--- src/rtl/arb_pkg.sv ---
// Shared definitions for the two-requester shared register arbiter.
package arb_pkg;

  localparam int DEF_WIDTH    = 4;
  localparam int DEF_MAX_HOLD = 4;

  typedef enum logic [1:0] {
    IDLE  = 2'b00,
    OWN_A = 2'b01,
    OWN_B = 2'b10
  } arb_state_t;

  typedef enum logic {
    SRV_A = 1'b0,
    SRV_B = 1'b1
  } served_t;

  // Saturating increment of the ownership counter.
  function automatic logic [3:0] hold_next(input logic [3:0] cnt, input logic [3:0] lim);
    return (cnt >= lim) ? lim : cnt + 4'd1;
  endfunction

endpackage

--- src/rtl/shared_reg_arbiter_shared_reg.sv ---
// Storage for the shared register: synchronous clear, load enable and
// a complemented view of the contents.
module shared_reg #(
  parameter int WIDTH = arb_pkg::DEF_WIDTH
) (
  input  logic             clk,
  input  logic             clr_n,
  input  logic             load,
  input  logic [WIDTH-1:0] d,
  output logic [WIDTH-1:0] q,
  output logic [WIDTH-1:0] not_q
);

  // Clear wins over load; otherwise load or hold.
  always_ff @(posedge clk) begin
    if (!clr_n) begin
      q <= '0;
    end else if (load) begin
      q <= d;
    end
  end

  // Complement is purely combinational.
  always_comb begin
    not_q = ~q;
  end

endmodule

--- src/rtl/shared_reg_arbiter.sv ---
// Two-requester arbiter for a single shared register.
//
// state | meaning
// IDLE  | nobody owns the register
// OWN_A | requester A holds the grant and may write
// OWN_B | requester B holds the grant and may write
//
// Ties from IDLE go to whoever was not served last. An owner that keeps
// requesting while the other side waits is forced off after MAX_HOLD
// cycles. Writes are qualified by the registered grant, so a write at a
// handover edge still comes from the outgoing owner.
module shared_reg_arbiter #(
  parameter int WIDTH    = arb_pkg::DEF_WIDTH,
  parameter int MAX_HOLD = arb_pkg::DEF_MAX_HOLD
) (
  input  logic             CLK,
  input  logic             RST_N,
  input  logic             REQ_A,
  input  logic             REQ_B,
  input  logic             WE_A,
  input  logic             WE_B,
  input  logic [WIDTH-1:0] DIN_A,
  input  logic [WIDTH-1:0] DIN_B,
  output logic             GNT_A,
  output logic             GNT_B,
  output logic             DENY_A,
  output logic             DENY_B,
  output logic             BUSY,
  output logic [WIDTH-1:0] Q,
  output logic [WIDTH-1:0] NotQ
);
  import arb_pkg::*;

  localparam logic [3:0] HOLD_LIM = 4'(MAX_HOLD - 1);

  arb_state_t       state_q, state_d;
  logic [3:0]       hold_q, hold_d;
  served_t          last_q, last_d;
  logic             deny_a_q, deny_b_q;
  logic             gnt_a, gnt_b;
  logic             wr_en;
  logic [WIDTH-1:0] wr_data;

  assign gnt_a = (state_q == OWN_A);
  assign gnt_b = (state_q == OWN_B);

  // Next state, hold counter and last-served bookkeeping.
  always_comb begin
    state_d = state_q;
    hold_d  = hold_q;
    last_d  = last_q;

    case (state_q)
      IDLE: begin
        if (REQ_A && REQ_B) begin
          state_d = (last_q == SRV_B) ? OWN_A : OWN_B;
        end else if (REQ_A) begin
          state_d = OWN_A;
        end else if (REQ_B) begin
          state_d = OWN_B;
        end
      end
      OWN_A: begin
        if (!REQ_A) begin
          state_d = REQ_B ? OWN_B : IDLE;
        end else if (REQ_B && (hold_q == HOLD_LIM)) begin
          state_d = OWN_B;
        end
      end
      OWN_B: begin
        if (!REQ_B) begin
          state_d = REQ_A ? OWN_A : IDLE;
        end else if (REQ_A && (hold_q == HOLD_LIM)) begin
          state_d = OWN_A;
        end
      end
      default: state_d = IDLE;
    endcase

    if ((state_d == IDLE) || (state_d != state_q)) begin
      hold_d = 4'd0;
    end else begin
      hold_d = hold_next(hold_q, HOLD_LIM);
    end

    if ((state_d == OWN_A) && (state_q != OWN_A)) begin
      last_d = SRV_A;
    end else if ((state_d == OWN_B) && (state_q != OWN_B)) begin
      last_d = SRV_B;
    end
  end

  // State register; reset leaves B as last served so A wins the first tie.
  always_ff @(posedge CLK) begin
    if (!RST_N) begin
      state_q  <= IDLE;
      hold_q   <= 4'd0;
      last_q   <= SRV_B;
      deny_a_q <= 1'b0;
      deny_b_q <= 1'b0;
    end else begin
      state_q  <= state_d;
      hold_q   <= hold_d;
      last_q   <= last_d;
      deny_a_q <= WE_A & ~gnt_a;
      deny_b_q <= WE_B & ~gnt_b;
    end
  end

  // Write mux: only the current grant holder can load the register.
  always_comb begin
    wr_en   = (gnt_a & WE_A) | (gnt_b & WE_B);
    wr_data = gnt_a ? DIN_A : DIN_B;
  end

  shared_reg #(.WIDTH(WIDTH)) u_shared_reg (
    .clk   (CLK),
    .clr_n (RST_N),
    .load  (wr_en),
    .d     (wr_data),
    .q     (Q),
    .not_q (NotQ)
  );

  assign GNT_A  = gnt_a;
  assign GNT_B  = gnt_b;
  assign DENY_A = deny_a_q;
  assign DENY_B = deny_b_q;
  assign BUSY   = gnt_a | gnt_b;

endmodule
--- config.mk ---
export PLATFORM = ihp-sg13g2
export DESIGN_NAME = shared_reg_arbiter
export DESIGN_NICKNAME = d
export VERILOG_FILES = /design/src/rtl/arb_pkg.sv /design/src/rtl/shared_reg_arbiter_shared_reg.sv /design/src/rtl/shared_reg_arbiter.sv
export SDC_FILE = /design/constraint.sdc
export NUM_CORES = 1
export LEC_CHECK = 0
export BUFFER_PORTS_ARGS = -buffer_cell sg13g2_buf_2
export CAP_MARGIN = 20
export CORE_MARGIN = 20
export CORE_UTILIZATION = 30
export CTS_CLUSTER_SIZE = 7
export DETAILED_ROUTE_END_ITERATION = 16
export HOLD_SLACK_MARGIN = 0.03
export PLACE_DENSITY = 0.51
export SKIP_CTS_REPAIR_TIMING = 1
export SLEW_MARGIN = 20
export SYNTH_ARGS = -nofsm -noshare
export SYNTH_HDL_FRONTEND = slang
export SYNTH_SLANG_ARGS = --single-unit
--- constraint.sdc ---
create_clock -name CLK -period 1.6 [get_ports CLK]
set_clock_uncertainty 0.2 [all_clocks]
set_input_delay 0.24 -clock CLK [delete_from_list [all_inputs] [get_ports CLK]]
set_output_delay 0.24 -clock CLK [all_outputs]
set_load 0.01 [all_outputs]
## After elaboration in Yosys (flattened, before gate mapping)

Cells that the tools add are included.

| cells by class | value |
|---|---|
| bitwise operators | 10 |
| equal/unequal tests | 8 |
| add/subtract/negate cells | 1 |
| reductions and logical operators | 11 |
| multiplexer cells | 15 |
| magnitude comparators | 1 |

Operators by type and width:

| cell | count |
|---|---|
| two-way mux 2 bit | 10 |
| case mux 2 bit (3 select lines) | 1 |
| logical AND 1 bit | 5 |
| adder 4 x 1 -> 4 bit, second input constant | 1 |
| bitwise AND 1 bit | 4 |
| == test 2 x 1 -> 1 bit, second input constant | 2 |
| == test 2 bit, second input constant | 2 |
| == test 4 x 2 -> 1 bit, second input constant | 1 |
| >= comparator 4 x 2 -> 1 bit, second input constant | 1 |
| zero test 2 bit | 2 |
| two-way mux 4 bit | 1 |
| NOT 4 bit | 1 |
| two-way mux 1 bit | 3 |
| NOT 1 bit | 3 |
| OR reduction 3 bit | 1 |
| inequality test 2 x 1 -> 1 bit, second input constant | 1 |
| inequality test 2 bit | 1 |
| inequality test 2 bit, second input constant | 1 |
| bitwise OR 1 bit | 2 |
| nonzero test 2 bit | 1 |
| OR reduction 2 bit | 1 |
| logical OR 1 bit | 1 |

| word-level totals | value |
|---|---|
| register bits after elaboration | 13 |
| bits of input ports | 14 |

## Longest topological paths before layout

Gate-level depths: netlist of the first run.

| depth | value |
|---|---|
| word-level depth | 9 |
| mapped depth | 6 |
| mapped depth without buffers | 5 |

## Cells and area by module

Synthesis of the first run repeated with hierarchy kept, for this count alone.

| second synthesis, totals | value |
|---|---|
| cells, all modules | 74 |
| area total of the unflattened synthesis | 1,248.2 µm² |

By module, submodules not included:

| module | instances | cells an instance | area each (µm²) |
|---|---|---|---|
| shared_reg_arbiter | 1 | 57 | 914.4 |
| shared_reg | 1 | 17 | 333.8 |

## Worst setup path after synthesis of the first run

Ideal clock, no wire load.

| path | value |
|---|---|
| path kind | register -> register |
| from | register state_q[1] |
| to | register u_shared_reg.q[0] |
| path buffers | 1 |
| period minus slack after synthesis | 1.185 ns |
| slack | 0.415 ns |
| cell stages (with the launch flop) | 7 |
| arrival time | 0.869 ns |
| cells stage by stage | dfrbpq_1 -> nand2b_2 -> buf_8 -> inv_4 -> a22oi_1 -> mux2_1 -> and2_1 |

| between the ends | value |
|---|---|
| word-level cells in the longest chain between the ends | 3 |
| elaborated cells between the ends (all ways) | 6 |
| those cells by class | 2 x eq/ne; 1 x mux; 3 x bitwise |

Ends and longest elaborated chain:

| what | RTL line | RTL |
|---|---|---|
| start: declaration | shared_reg_arbiter.sv:36 | `arb_state_t state_q, state_d;` |
| start signal: assignment | shared_reg_arbiter.sv:102 | `state_q <= state_d;` |
| == test 2 x 1 -> 1 bit * | shared_reg_arbiter.sv:44 | `assign gnt_a = (state_q == OWN_A);` |
| via GNT_A | shared_reg_arbiter.sv:24 | `output logic GNT_A,` |
| bitwise AND 1 bit | shared_reg_arbiter.sv:112 | `wr_en = (gnt_a & WE_A) \| (gnt_b & WE_B);` |
| bitwise OR 1 bit | shared_reg_arbiter.sv:112 |  |
| end signal: assignment | shared_reg_arbiter_shared_reg.sv:17 | `q <= '0;` |
| end signal: assignment | shared_reg_arbiter_shared_reg.sv:19 | `q <= d;` |
| end: declaration | shared_reg_arbiter_shared_reg.sv:10 | `output logic [WIDTH-1:0] q,` |

Mark *: on every way through the listed nets, which the timed path passes. The rest lies on a longest branch.
A chain may end at the register's enable or synchronous reset.

## Worst setup path after layout of the first run

| path | value |
|---|---|
| from | input port WE_B |
| to | register u_shared_reg.q[3] |

| between the ends | value |
|---|---|
| word-level cells in the longest chain between the ends | 2 |

Ends and longest elaborated chain:

| what | RTL line | RTL |
|---|---|---|
| start: declaration | shared_reg_arbiter.sv:21 | `input logic WE_B,` |
| bitwise AND 1 bit | shared_reg_arbiter.sv:112 |  |
| bitwise OR 1 bit | shared_reg_arbiter.sv:112 |  |

No other way between the ends.

==> impl_metrics.sql, run 1 <==
INSERT INTO impl_metrics (metric_group, metric, value, unit) VALUES
('run_status', 'run_status', 'finished clean', ''),
('final_layout', 'postLayoutCoreUtil', '42.04', '%'),
('sta', 'fanout_violations', '0', ''),
('die', 'start_util', '32.36', '%'),
('detailed_routing', 'via_count', '592', ''),
('setup_path', 'path_cells', 'dlygate4sd3_1 > buf_2 > a22oi_1 > mux2_1 > and2_1', ''),
('sta', 'period_share', '82.13', '%'),
('sta', 'finalSetupTns', '0', 'ns'),
('power', 'power_density', '403.1', 'mW/mm^2'),
('logic_synthesis', 'post-synth-top-area-cell', 'dfrbpq_1', ''),
('global_routing', 'number_of_antenna_violations_at_the_first_check_in_global_routing', '0', ''),
('logic_synthesis', 'synth_top_flop_cell', 'dfrbpq_1', ''),
('placed_design', 'place_hpwl', '2084', 'um'),
('final_layout', 'nNetsFinal', '134', ''),
('setup_path', 'reg2reg_from', 'state_q[1]', ''),
('setup_path', 'critPathCaptureType', 'flop', ''),
('setup_path', 'path_class', 'input pin to flop', ''),
('sta', 'worstMarginPinSlew', '0.2418', 'ns'),
('detailed_routing', 'detail_route.first_pass.iterations', '4', ''),
('power', 'max-vdd-ir-drop', '0.003369', 'V'),
('setup_path', 'critical_path.reg2reg.endpoint', 'u_shared_reg.q[3]', ''),
('global_routing', 'first_global_vias', '608', ''),
('sta', 'hold_violations_final', '0', ''),
('setup_path', 'worst-r2r-setup-slack', '0.31', 'ns'),
('setup_path', 'required', '1.47', 'ns'),
('clock_tree', 'cts_tree', 'done', ''),
('detailed_routing', 'per_cell_routed_wire_length', '21.32', 'um'),
('die', 'die-width', '105.0', 'um'),
('logic_synthesis', 'post-synth-top-count-cell', 'dfrbpq_1', ''),
('final_layout', 'antennaDiodeCount', '0', ''),
('detailed_routing', 'via_per_inst', '4.975', ''),
('clock_tree', 'clkSinkCount', '13', ''),
('clock_tree', 'number_of_buffers_added_by_the_clock_tree_synthesis_step', '3', ''),
('setup_path', 'timing.critical_path.arrival', '1.18', 'ns'),
('final_layout', 'layout-area-overhead-vs-synth', '29.90', '%'),
('die', 'die_height', '105.0', 'um'),
('placed_design', 'post_dp_cell_area', '0.001582', 'sq mm'),
('worst_hold_path', 'whs_endpoint', 'state_q[1]', ''),
('placed_design', 'dp_cells', '113', ''),
('global_routing', 'global_route_usage_over_all_layers', '3.280', '%'),
('clock_tree', 'cts-root-to-sink-buffers', '2', ''),
('setup_path', 'cp-start-kind', 'input pin', ''),
('sta', 'timing.final.setup_violations', '0', ''),
('detailed_routing', 'detail_route.drc_violations', '0', ''),
('setup_path', 'timing.reg2reg.worst_path_depth', '5', ''),
('placed_design', 'placement.io_buffers', '26', ''),
('worst_hold_path', 'hold_path.startpoint', 'REQ_A', ''),
('sta', 'final_max_slew_viol_count', '0', ''),
('logic_synthesis', 'synth.cell_area', '0.001268', 'sq mm'),
('job', 'cap_violations', '0', ''),
('clock_tree', 'cts.htree.levels', '1', ''),
('die', 'core_region_area', '0.003919', 'sq mm'),
('worst_hold_path', 'hold_critical_path_depth', '2', ''),
('final_layout', 'final_cell_count_no_fill', '119', ''),
('power', 'total_power', '664.2', 'uW'),
('clock_tree', 'cts_root_buf', 'buf_2', ''),
('logic_synthesis', 'synth.ff_latch_count', '13', ''),
('clock_tree', 'clkSlewWorstSetupHoldPaths', '0.08', 'ns'),
('logic_synthesis', 'yosys.area.top_type_share', '50.22', '%'),
('final_layout', 'fillCellCount', '251', ''),
('die', 'floorplan.io_pins', '27', ''),
('sta', 'fin_crit', '1.314', 'ns'),
('logic_synthesis', 'synth.distinct_cells', '21', ''),
('setup_path', 'crit_path_top_delay_cell', 'dlygate4sd3_1', ''),
('sta', 'rsz_0062_raised_after_global_routing', 'no', ''),
('sta', 'timing.fmax', '761.0', 'MHz'),
('die', 'row_count', '16', ''),
('logic_synthesis', 'yosys-top-cells-area', 'dfrbpq_1 (50%), mux2_2 (6.3%), mux2_1 (5.7%), o21ai_1 (5.0%), inv_1 (3.9%)', ''),
('logic_synthesis', 'synthTopCellsByCount', 'dfrbpq_1 (13), inv_1 (9), o21ai_1 (7)', ''),
('logic_synthesis', 'syn_area_per_cell', '17.14', 'sq um'),
('final_layout', 'drive_above_1_share', '29.41', '%');
[cell usage in the layout (no fill, tap or decap)]
cell            n
buf_2          29
and3_1          3
a21oi_1         2
a22oi_1         4
nor2b_1         1
nand2_1         5
nand3_1         1
nor3_1          1
mux2_1          4
dlygate4sd3_1   2
o21ai_1         7
inv_1          10
inv_4           1
tiehi          13
nand2b_1        4
nand2b_2        1
mux2_2          4
nor2_1          4
dfrbpq_1       13
buf_1           1
a221oi_1        2
tielo           2
and2_1          5
[routing by layer]
layer   wire length [um]  GRT usage (%)  vias up
Metal2              1641          8.690      256
Metal4                 0              0        0
Metal5                 0              0        -
Metal3               896          4.935        0
Metal1                 -              -      336
[state kept, by name, indices dropped and copies added, names as in the netlist]
name and cells:
DENY_A 1, DENY_B 1, u_shared_reg.q 4, state_q 2, last_q 1, hold_q 4
[critical path, delay by kind of cell]
kind / cells / cell delay [ns]
AOI/OAI and AO/OA: 1 / 0.20
buffers and inverters: 2 / 0.46
muxes: 1 / 0.21
and+or+nand+nor: 1 / 0.07
[where the power goes]
part	internal, mW	total (mW)	switching, mW
sequential	0.455	0.464	0.00908
combinational	0.0497	0.0923	0.0426
clock	0.0397	0.108	0.0684
total	0.544	0.664	0.120
[logic make-up after synthesis]
| group | after synthesis | synth area share [%] |
|---|---|---|
| simple gates | 25 | 17.88 |
| flops | 13 | 50.22 |
| other cells | 2 | 1.145 |
| mux | 8 | 12.02 |
| buf+inv | 11 | 6.582 |
| compound gates | 15 | 12.15 |
[through the flow]
stage	setup slack (ns)	hold WS, ns
2_1_floorplan	0.4146	0.06861
3_3_place_gp	0.3449	0.09366
3_5_place_dp	0.3377	0.09713
4_1_cts	0.3062	0.007256
5_1_grt	0.2308	0.04365
6_report	0.2860	0.04388
[layout make-up]
class | instances | area (sq um) | share of cell area [%]
sequential | 13 | 636.9 | 38.66
inverter | 10 | 59.88 | 3.634
tie | 15 | 108.9 | 6.608
clock inverter | 1 | 5.443 | 0.3304
timing repair buffer | 29 | 275.8 | 16.74
multi-input combinational | 48 | 533.4 | 32.38
clock buffer | 3 | 27.22 | 1.652
[worst max-delay path by stage]
stage | startpoint | end | cells after the start
final | WE_B | u_shared_reg.q[3] | 5
after detailed placement | state_q[1] | u_shared_reg.q[0] | 5
after floorplan | state_q[1] | u_shared_reg.q[0] | 6
after CTS | state_q[1] | u_shared_reg.q[2] | 5
after global routing | state_q[1] | u_shared_reg.q[2] | 5
after global placement | state_q[1] | u_shared_reg.q[1] | 5
Power figures use the tool's default switching activity.
==> inputs of run 2 (changes only) <==
--- a/config.mk
+++ b/config.mk
@@ -5,6 +5,7 @@
 export SDC_FILE = /design/constraint.sdc
 export NUM_CORES = 1
 export LEC_CHECK = 0
+export ABC_AREA = 1
 export BUFFER_PORTS_ARGS = -buffer_cell sg13g2_buf_2
 export CAP_MARGIN = 20
 export CORE_MARGIN = 20
==> constraint.sdc (replaced) <==
create_clock -name CLK -period 1.3 [get_ports CLK]
set_clock_uncertainty 0.2 [all_clocks]
set_input_delay 0.195 -clock CLK [delete_from_list [all_inputs] [get_ports CLK]]
set_output_delay 0.195 -clock CLK [all_outputs]
set_load 0.01 [all_outputs]
==> impl_metrics.sql, run 2 <==
INSERT INTO impl_metrics (metric_group, metric, value, unit) VALUES
('setup_path', 'required', '1.15', 'ns'),
('setup_path', 'cp-start-kind', 'input pin', ''),
('clock_tree', 'clkSinkCount', '13', ''),
('placed_design', 'placement.io_buffers', '26', ''),
('power', 'max-vdd-ir-drop', '0.004565', 'V'),
('logic_synthesis', 'synthCells', '83', ''),
('logic_synthesis', 'synth_top_flop_cell', 'dfrbpq_1', ''),
('logic_synthesis', 'yosys-top-cells-area', 'dfrbpq_1 (52%), a21oi_1 (8.9%), nand2_1 (5.9%), inv_1 (4.4%), o21ai_1 (4.4%)', ''),
('die', 'die_height', '103.9', 'um'),
('sta', 'fin_crit', '1.218', 'ns'),
('final_layout', 'mostFrequentLayoutCell', 'buf_2', ''),
('detailed_routing', 'number_of_nets_with_antenna_violations_after_routing', '0', ''),
('power', 'power_density', '527.1', 'mW/mm^2'),
('sta', 'timing.final.setup_violations', '0', ''),
('final_layout', 'final_cell_count_no_fill', '132', ''),
('final_layout', 'layout-area-overhead-vs-synth', '37.63', '%'),
('die', 'row_count', '16', ''),
('placed_design', 'dp_cells', '122', ''),
('die', 'die-width', '103.9', 'um'),
('global_routing', 'first_global_vias', '652', ''),
('sta', 'fanout_violations', '0', ''),
('logic_synthesis', 'synth.ff_latch_count', '13', ''),
('global_routing', 'grt_start_max_net_pins', '9', ''),
('global_routing', 'global_route_usage_over_all_layers', '3.313', '%'),
('placed_design', 'place_hpwl', '2092', 'um'),
('setup_path', 'critical_path.max_fanout', '4', ''),
('final_layout', 'fillCellCount', '249', ''),
('logic_synthesis', 'synth_warnings', '1', ''),
('sta', 'timing.fmax', '821.3', 'MHz'),
('detailed_routing', 'via_per_inst', '4.712', ''),
('die', 'start_util', '31.96', '%'),
('detailed_routing', 'drt_wl_total', '2480', 'um'),
('power', 'total_power', '888.5', 'uW'),
('logic_synthesis', 'yosys.area.top_type_share', '52.00', '%'),
('detailed_routing', 'detail_route.first_pass.iterations', '2', ''),
('worst_hold_path', 'min_path_type', 'input pin to flop', ''),
('sta', 'worstMarginPinSlew', '0.1859', 'ns'),
('global_routing', 'gr-total-overflow', '0', ''),
('final_layout', 'antennaDiodeCount', '0', ''),
('final_layout', 'drive_above_1_share', '30.30', '%'),
('clock_tree', 'number_of_buffers_added_by_the_clock_tree_synthesis_step', '3', ''),
('placed_design', 'place_ws', '0.2417', 'ns'),
('power', 'total_leakage_power', '139.4', 'nW'),
('setup_path', 'timing.critical_path.arrival', '1.07', 'ns'),
('setup_path', 'path_class', 'input pin to flop', ''),
('logic_synthesis', 'synthTopCellsByCount', 'dfrbpq_1 (13), a21oi_1 (12), inv_1 (10), nand2_1 (10)', ''),
('final_layout', 'most-common-layout-cells', 'buf_2 (30), tiehi (13), dfrbpq_1 (12), a21oi_1 (12), inv_1 (11)', ''),
('die', 'num_tap_cells', '0', ''),
('final_layout', 'nNetsFinal', '147', ''),
('sta', 'headroom_to_the_max_slew_limit', '92.59', '%'),
('clock_tree', 'worstSkewPairLatency', '0.17', 'ns'),
('final_layout', 'biggestRegsByFlops', 'hold_q (4), u_shared_reg.q (4), state_q (2)', ''),
('sta', 'final_max_slew_viol_count', '0', ''),
('clock_tree', 'cts-root-to-sink-buffers', '2', ''),
('logic_synthesis', 'syn_area_per_cell', '14.76', 'sq um'),
('logic_synthesis', 'post-synth-top-count-cell', 'dfrbpq_1', ''),
('clock_tree', 'cts.htree.levels', '1', ''),
('detailed_routing', 'detail_route.drc_violations', '0', ''),
('sta', 'period_share', '93.66', '%'),
('detailed_routing', 'drt_iter0_drc', '16', ''),
('global_routing', 'number_of_antenna_violations_at_the_first_check_in_global_routing', '0', ''),
('placed_design', 'gp_congestion', '0.5187', ''),
('sta', 'final_critical_path_setup_slack', '0.08245', 'ns'),
('sta', 'rsz_0062_raised_after_global_routing', 'no', ''),
('detailed_routing', 'via_count', '622', ''),
('global_routing', 'global_route_wire_length_before_repair', '3844', 'um'),
('clock_tree', 'cts_tree', 'done', ''),
('sta', 'hold_violations_final', '0', ''),
('run_status', 'run_status', 'finished clean', ''),
('logic_synthesis', 'synth.distinct_cells', '20', ''),
('detailed_routing', 'per_cell_routed_wire_length', '18.79', 'um'),
('logic_synthesis', 'post-synth-top-area-cell', 'dfrbpq_1', ''),
('clock_tree', 'clkSlewWorstSetupHoldPaths', '0.07', 'ns'),
('die', 'floorplan.io_pins', '27', ''),
('setup_path', 'critPathCaptureType', 'flop', ''),
('logic_synthesis', 'synth.cell_area', '0.001225', 'sq mm'),
('die', 'core_region_area', '0.003832', 'sq mm'),
('logic_synthesis', 'synth-seq-area-share', '52.00', '%'),
('sta', 'finalSetupTns', '0', 'ns'),
('die', 'die_area', '0.01079', 'sq mm'),
('job', 'cap_violations', '0', ''),
('clock_tree', 'cts_root_buf', 'buf_2', '');
[run 2: per-layer routing]
layer / wire, um / track usage [%]
Metal3: 1087 / 5.314
Metal5: 0 / 0
Metal4: 0 / 0
Metal2: 1393 / 8.333
[run 2: logic make-up (layout without fill, tap and decap cells)]
group | after synthesis | in the layout | synth area share, %
AOI/OAI and AO/OA | 19 | 19 | 14.22
buffers and inverters | 16 | 52 | 8.593
DFF | 13 | 13 | 52.00
other | 2 | 15 | 1.185
and+or+nand+nor | 33 | 33 | 24.00
[run 2: final timing paths]
kind / start / endpoint / slack, ns / cells after the start
hold / removal: DIN_B[1] / u_shared_reg.q[1] / 0.03 / 3
hold reg to reg: u_shared_reg.q[2] / u_shared_reg.q[2] / 0.16 / 2
setup / recovery: REQ_B / state_q[0] / 0.08 / 7
setup reg to reg: state_q[1] / u_shared_reg.q[2] / 0.25 / 6
[run 2: worst max-delay path: stages]
cell and delay, ns:
dlygate4sd3_1 0.36, buf_2 0.09, inv_2 0.04, nor2_1 0.05, nor4_1 0.19, nor3_1 0.08
nor2_1 0.07
[run 2: final cells by class]
cell class | count | area [sq um] | share of cell area, %
clock buffers | 3 | 27.22 | 1.615
clock inverters | 1 | 5.443 | 0.3229
inverters | 14 | 87.09 | 5.167
multi-input cells | 52 | 468.1 | 27.77
flip-flops and latches | 13 | 638.7 | 37.89
tie cells | 15 | 108.9 | 6.459
repair buffers | 34 | 350.2 | 20.77
[run 2: power by group]
group          switching [mW]  internal, mW  total (mW)
logic                  0.0864        0.0765       0.163
registers              0.0175         0.579       0.597
clock network          0.0799        0.0487       0.129
[run 2: stage by stage]
step           cell area [sq um]  utilization [%]  hold WS [ns]
2_1_floorplan               1319                -       0.09053
3_5_place_dp                1551            40.48        0.1371
6_report                    1686            43.99       0.02831
4_1_cts                     1584            41.34      -0.02941
3_3_place_gp                1551            40.48        0.1343
5_1_grt                     1686            43.99       0.04554
==> inputs of run 3 (changes only) <==
--- a/config.mk
+++ b/config.mk
@@ -6,14 +6,14 @@
 export NUM_CORES = 1
 export LEC_CHECK = 0
 export ABC_AREA = 1
-export BUFFER_PORTS_ARGS = -buffer_cell sg13g2_buf_2
 export CAP_MARGIN = 20
 export CORE_MARGIN = 20
 export CORE_UTILIZATION = 30
 export CTS_CLUSTER_SIZE = 7
 export DETAILED_ROUTE_END_ITERATION = 16
+export DONT_BUFFER_PORTS = 1
 export HOLD_SLACK_MARGIN = 0.03
-export PLACE_DENSITY = 0.51
+export PLACE_DENSITY = 0.44
 export SKIP_CTS_REPAIR_TIMING = 1
 export SLEW_MARGIN = 20
 export SYNTH_ARGS = -nofsm -noshare
==> constraint.sdc (replaced) <==
create_clock -name CLK -period 1.4 [get_ports CLK]
set_clock_uncertainty 0.2 [all_clocks]
set_input_delay 0.21 -clock CLK [delete_from_list [all_inputs] [get_ports CLK]]
set_output_delay 0.21 -clock CLK [all_outputs]
set_load 0.01 [all_outputs]
==> impl_metrics.sql, run 3 (synthesized netlist as in run 2, its figures left out) <==
INSERT INTO impl_metrics (metric_group, metric, value, unit) VALUES
('setup_path', 'path_cells', 'nand2_2 > nor2b_1 > a21oi_1 > dlygate4sd3_1 > a21oi_1', ''),
('sta', 'timing.final.setup_violations', '0', ''),
('clock_tree', 'number_of_buffers_added_by_the_clock_tree_synthesis_step', '3', ''),
('clock_tree', 'clkSlewWorstSetupHoldPaths', '0.07', 'ns'),
('setup_path', 'timing.critical_path.arrival', '1.13', 'ns'),
('global_routing', 'global_route_usage_over_all_layers', '2.924', '%'),
('setup_path', 'crit_path_frequent_cell', 'a21oi_1', ''),
('die', 'die_area', '0.01079', 'sq mm'),
('clock_tree', 'cts_tree', 'done', ''),
('sta', 'worstMarginPinSlew', '0.1984', 'ns'),
('final_layout', 'drive_above_1_share', '10.81', '%'),
('sta', 'fin_crit', '1.273', 'ns'),
('final_layout', 'biggestRegsByFlops', 'hold_q (4), u_shared_reg.q (4), state_q (2)', ''),
('power', 'intPower', '637.3', 'uW'),
('detailed_routing', 'detail_route.drc_violations', '0', ''),
('setup_path', 'cp-start-kind', 'flop', ''),
('global_routing', 'global_route_wire_length_before_repair', '3348', 'um'),
('setup_path', 'critPathCaptureType', 'flop', ''),
('setup_path', 'critical_path.max_fanout', '6', ''),
('die', 'die-width', '103.9', 'um'),
('power', 'power_density', '520.7', 'mW/mm^2'),
('placed_design', 'gp_congestion', '0.5411', ''),
('sta', 'hold_violations_final', '0', ''),
('final_layout', 'nNetsFinal', '126', ''),
('final_layout', 'most-common-layout-cells', 'dfrbpq_1 (13), tiehi (13), a21oi_1 (12), dlygate4sd3_1 (12), inv_1 (11)', ''),
('die', 'core_region_area', '0.003832', 'sq mm'),
('detailed_routing', 'via_per_inst', '5.009', ''),
('setup_path', 'max_stage_delay', '0.39', 'ns'),
('run_status', 'run_status', 'finished with violations', ''),
('die', 'start_util', '31.96', '%'),
('setup_path', 'worstPathBufferInverterCount', '1', ''),
('power', 'power_share_of_the_sequential_group', '69.8', '%'),
('placed_design', 'place_hpwl', '1867', 'um'),
('die', 'floorplan.io_pins', '27', ''),
('power', 'power_frac_comb', '15.2', '%'),
('global_routing', 'number_of_antenna_violations_at_the_first_check_in_global_routing', '0', ''),
('setup_path', 'crit_path_top_delay_cell', 'dlygate4sd3_1', ''),
('detailed_routing', 'detail_route.first_pass.iterations', '3', ''),
('power', 'switching_share', '20.33', '%'),
('final_layout', 'layout-area-overhead-vs-synth', '25.48', '%'),
('sta', 'timing.fmax', '785.8', 'MHz'),
('sta', 'final_max_slew_viol_count', '0', ''),
('power', 'max-vdd-ir-drop', '0.002939', 'V'),
('clock_tree', 'cts-root-to-sink-buffers', '2', ''),
('power', 'share_clk_of_total_power', '15.0', '%'),
('setup_path', 'path_class', 'flop to flop', ''),
('setup_path', 'required', '1.25', 'ns'),
('sta', 'fanout_violations', '1', ''),
('detailed_routing', 'drt_iter0_drc', '23', ''),
('setup_path', 'crit_family', 'buffers and inverters', ''),
('sta', 'period_share', '90.90', '%'),
('die', 'die_height', '103.9', 'um'),
('sta', 'rsz_0062_raised_after_global_routing', 'no', ''),
('final_layout', 'fillCellCount', '251', ''),
('power', 'total_leakage_power', '148.2', 'nW'),
('die', 'row_count', '16', ''),
('sta', 'finalSetupTns', '0', 'ns'),
('detailed_routing', 'per_cell_routed_wire_length', '20.69', 'um'),
('job', 'cap_violations', '0', ''),
('worst_hold_path', 'min_path_type', 'input pin to flop', ''),
('detailed_routing', 'drt_wl_total', '2297', 'um'),
('placed_design', 'dp_cells', '95', ''),
('global_routing', 'gr-total-overflow', '0', ''),
('clock_tree', 'cts_root_buf', 'buf_2', ''),
('detailed_routing', 'number_of_nets_with_antenna_violations_after_routing', '0', ''),
('detailed_routing', 'via_count', '556', ''),
('die', 'num_tap_cells', '0', ''),
('placed_design', 'placement.io_buffers', '0', ''),
('run_status', 'violations', 'max-fanout violations', ''),
('sta', 'headroom_to_the_max_slew_limit', '92.09', '%'),
('clock_tree', 'worstSkewPairLatency', '0.17', 'ns'),
('clock_tree', 'cts.htree.levels', '1', ''),
('final_layout', 'antennaDiodeCount', '0', ''),
('power', 'p_sw', '162.7', 'uW'),
('global_routing', 'first_global_vias', '550', ''),
('clock_tree', 'clkSinkCount', '13', ''),
('final_layout', 'final_cell_count_no_fill', '111', ''),
('power', 'total_power', '800.2', 'uW'),
('global_routing', 'grt_start_max_net_pins', '10', '');
## run 3: cell types whose count changed in the layout (fill, tap and decap cells not counted), sizes merged
cell         previous run  this run
buf                    31         4
dlygate4sd3             6        12
## run 3: worst paths after layout
path / slack, ns / end / start / cells after the start
hold / removal: 0.04 / state_q[1] / REQ_B / 4
setup reg to reg: 0.13 / u_shared_reg.q[3] / state_q[0] / 5
setup / recovery: 0.13 / u_shared_reg.q[3] / state_q[0] / 5
hold reg to reg: 0.17 / hold_q[1] / hold_q[3] / 2
## run 3: per-layer routing
metal	GRT usage, %	up-vias	wire length [um]
Metal3	4.810	6	1072
Metal5	0	-	0
Metal1	-	314	-
Metal4	0	0	18
Metal2	7.195	236	1207
## run 3: worst reg2reg max path, delay by kind of cell (launching register included)
kind | cells | stage delay [ns]
buf+inv | 1 | 0.39
compound gates | 2 | 0.11
flops | 1 | 0.25
simple gates | 2 | 0.21
## run 3: layout make-up
class | count | area, sq um | area share [%]
Tie cell | 15 | 108.9 | 7.084
Sequential cell | 13 | 636.9 | 41.44
Multi-Input combinational cell | 52 | 468.1 | 30.46
Clock inverter | 1 | 5.443 | 0.3542
Inverter | 14 | 87.09 | 5.667
Timing Repair Buffer | 13 | 203.2 | 13.22
Clock buffer | 3 | 27.22 | 1.771
## run 3: power groups by stage
stage | logic, mW | clock network, mW | registers (mW)
after global routing | 0.137 | 0.140 | 0.559
final | 0.122 | 0.120 | 0.558
after CTS | 0.0936 | 0.131 | 0.558
after floorplan | 0.0783 | 0 | 0.564
after global placement | 0.0937 | 0 | 0.569
after detailed placement | 0.0934 | 0 | 0.570
## run 3: stage by stage
step / cell area, sq um / setup WS, ns / hold slack [ns] / utilization, %
after floorplan: 1319 / 0.4660 / 0.1055 / -
after global placement: 1308 / 0.3331 / 0.08847 / 34.14
after detailed placement: 1308 / 0.2991 / 0.08799 / 34.14
after CTS: 1341 / 0.1607 / -0.1073 / 34.99
after global routing: 1537 / 0.05001 / 0.05719 / 40.10
final: 1537 / 0.1275 / 0.04369 / 40.10
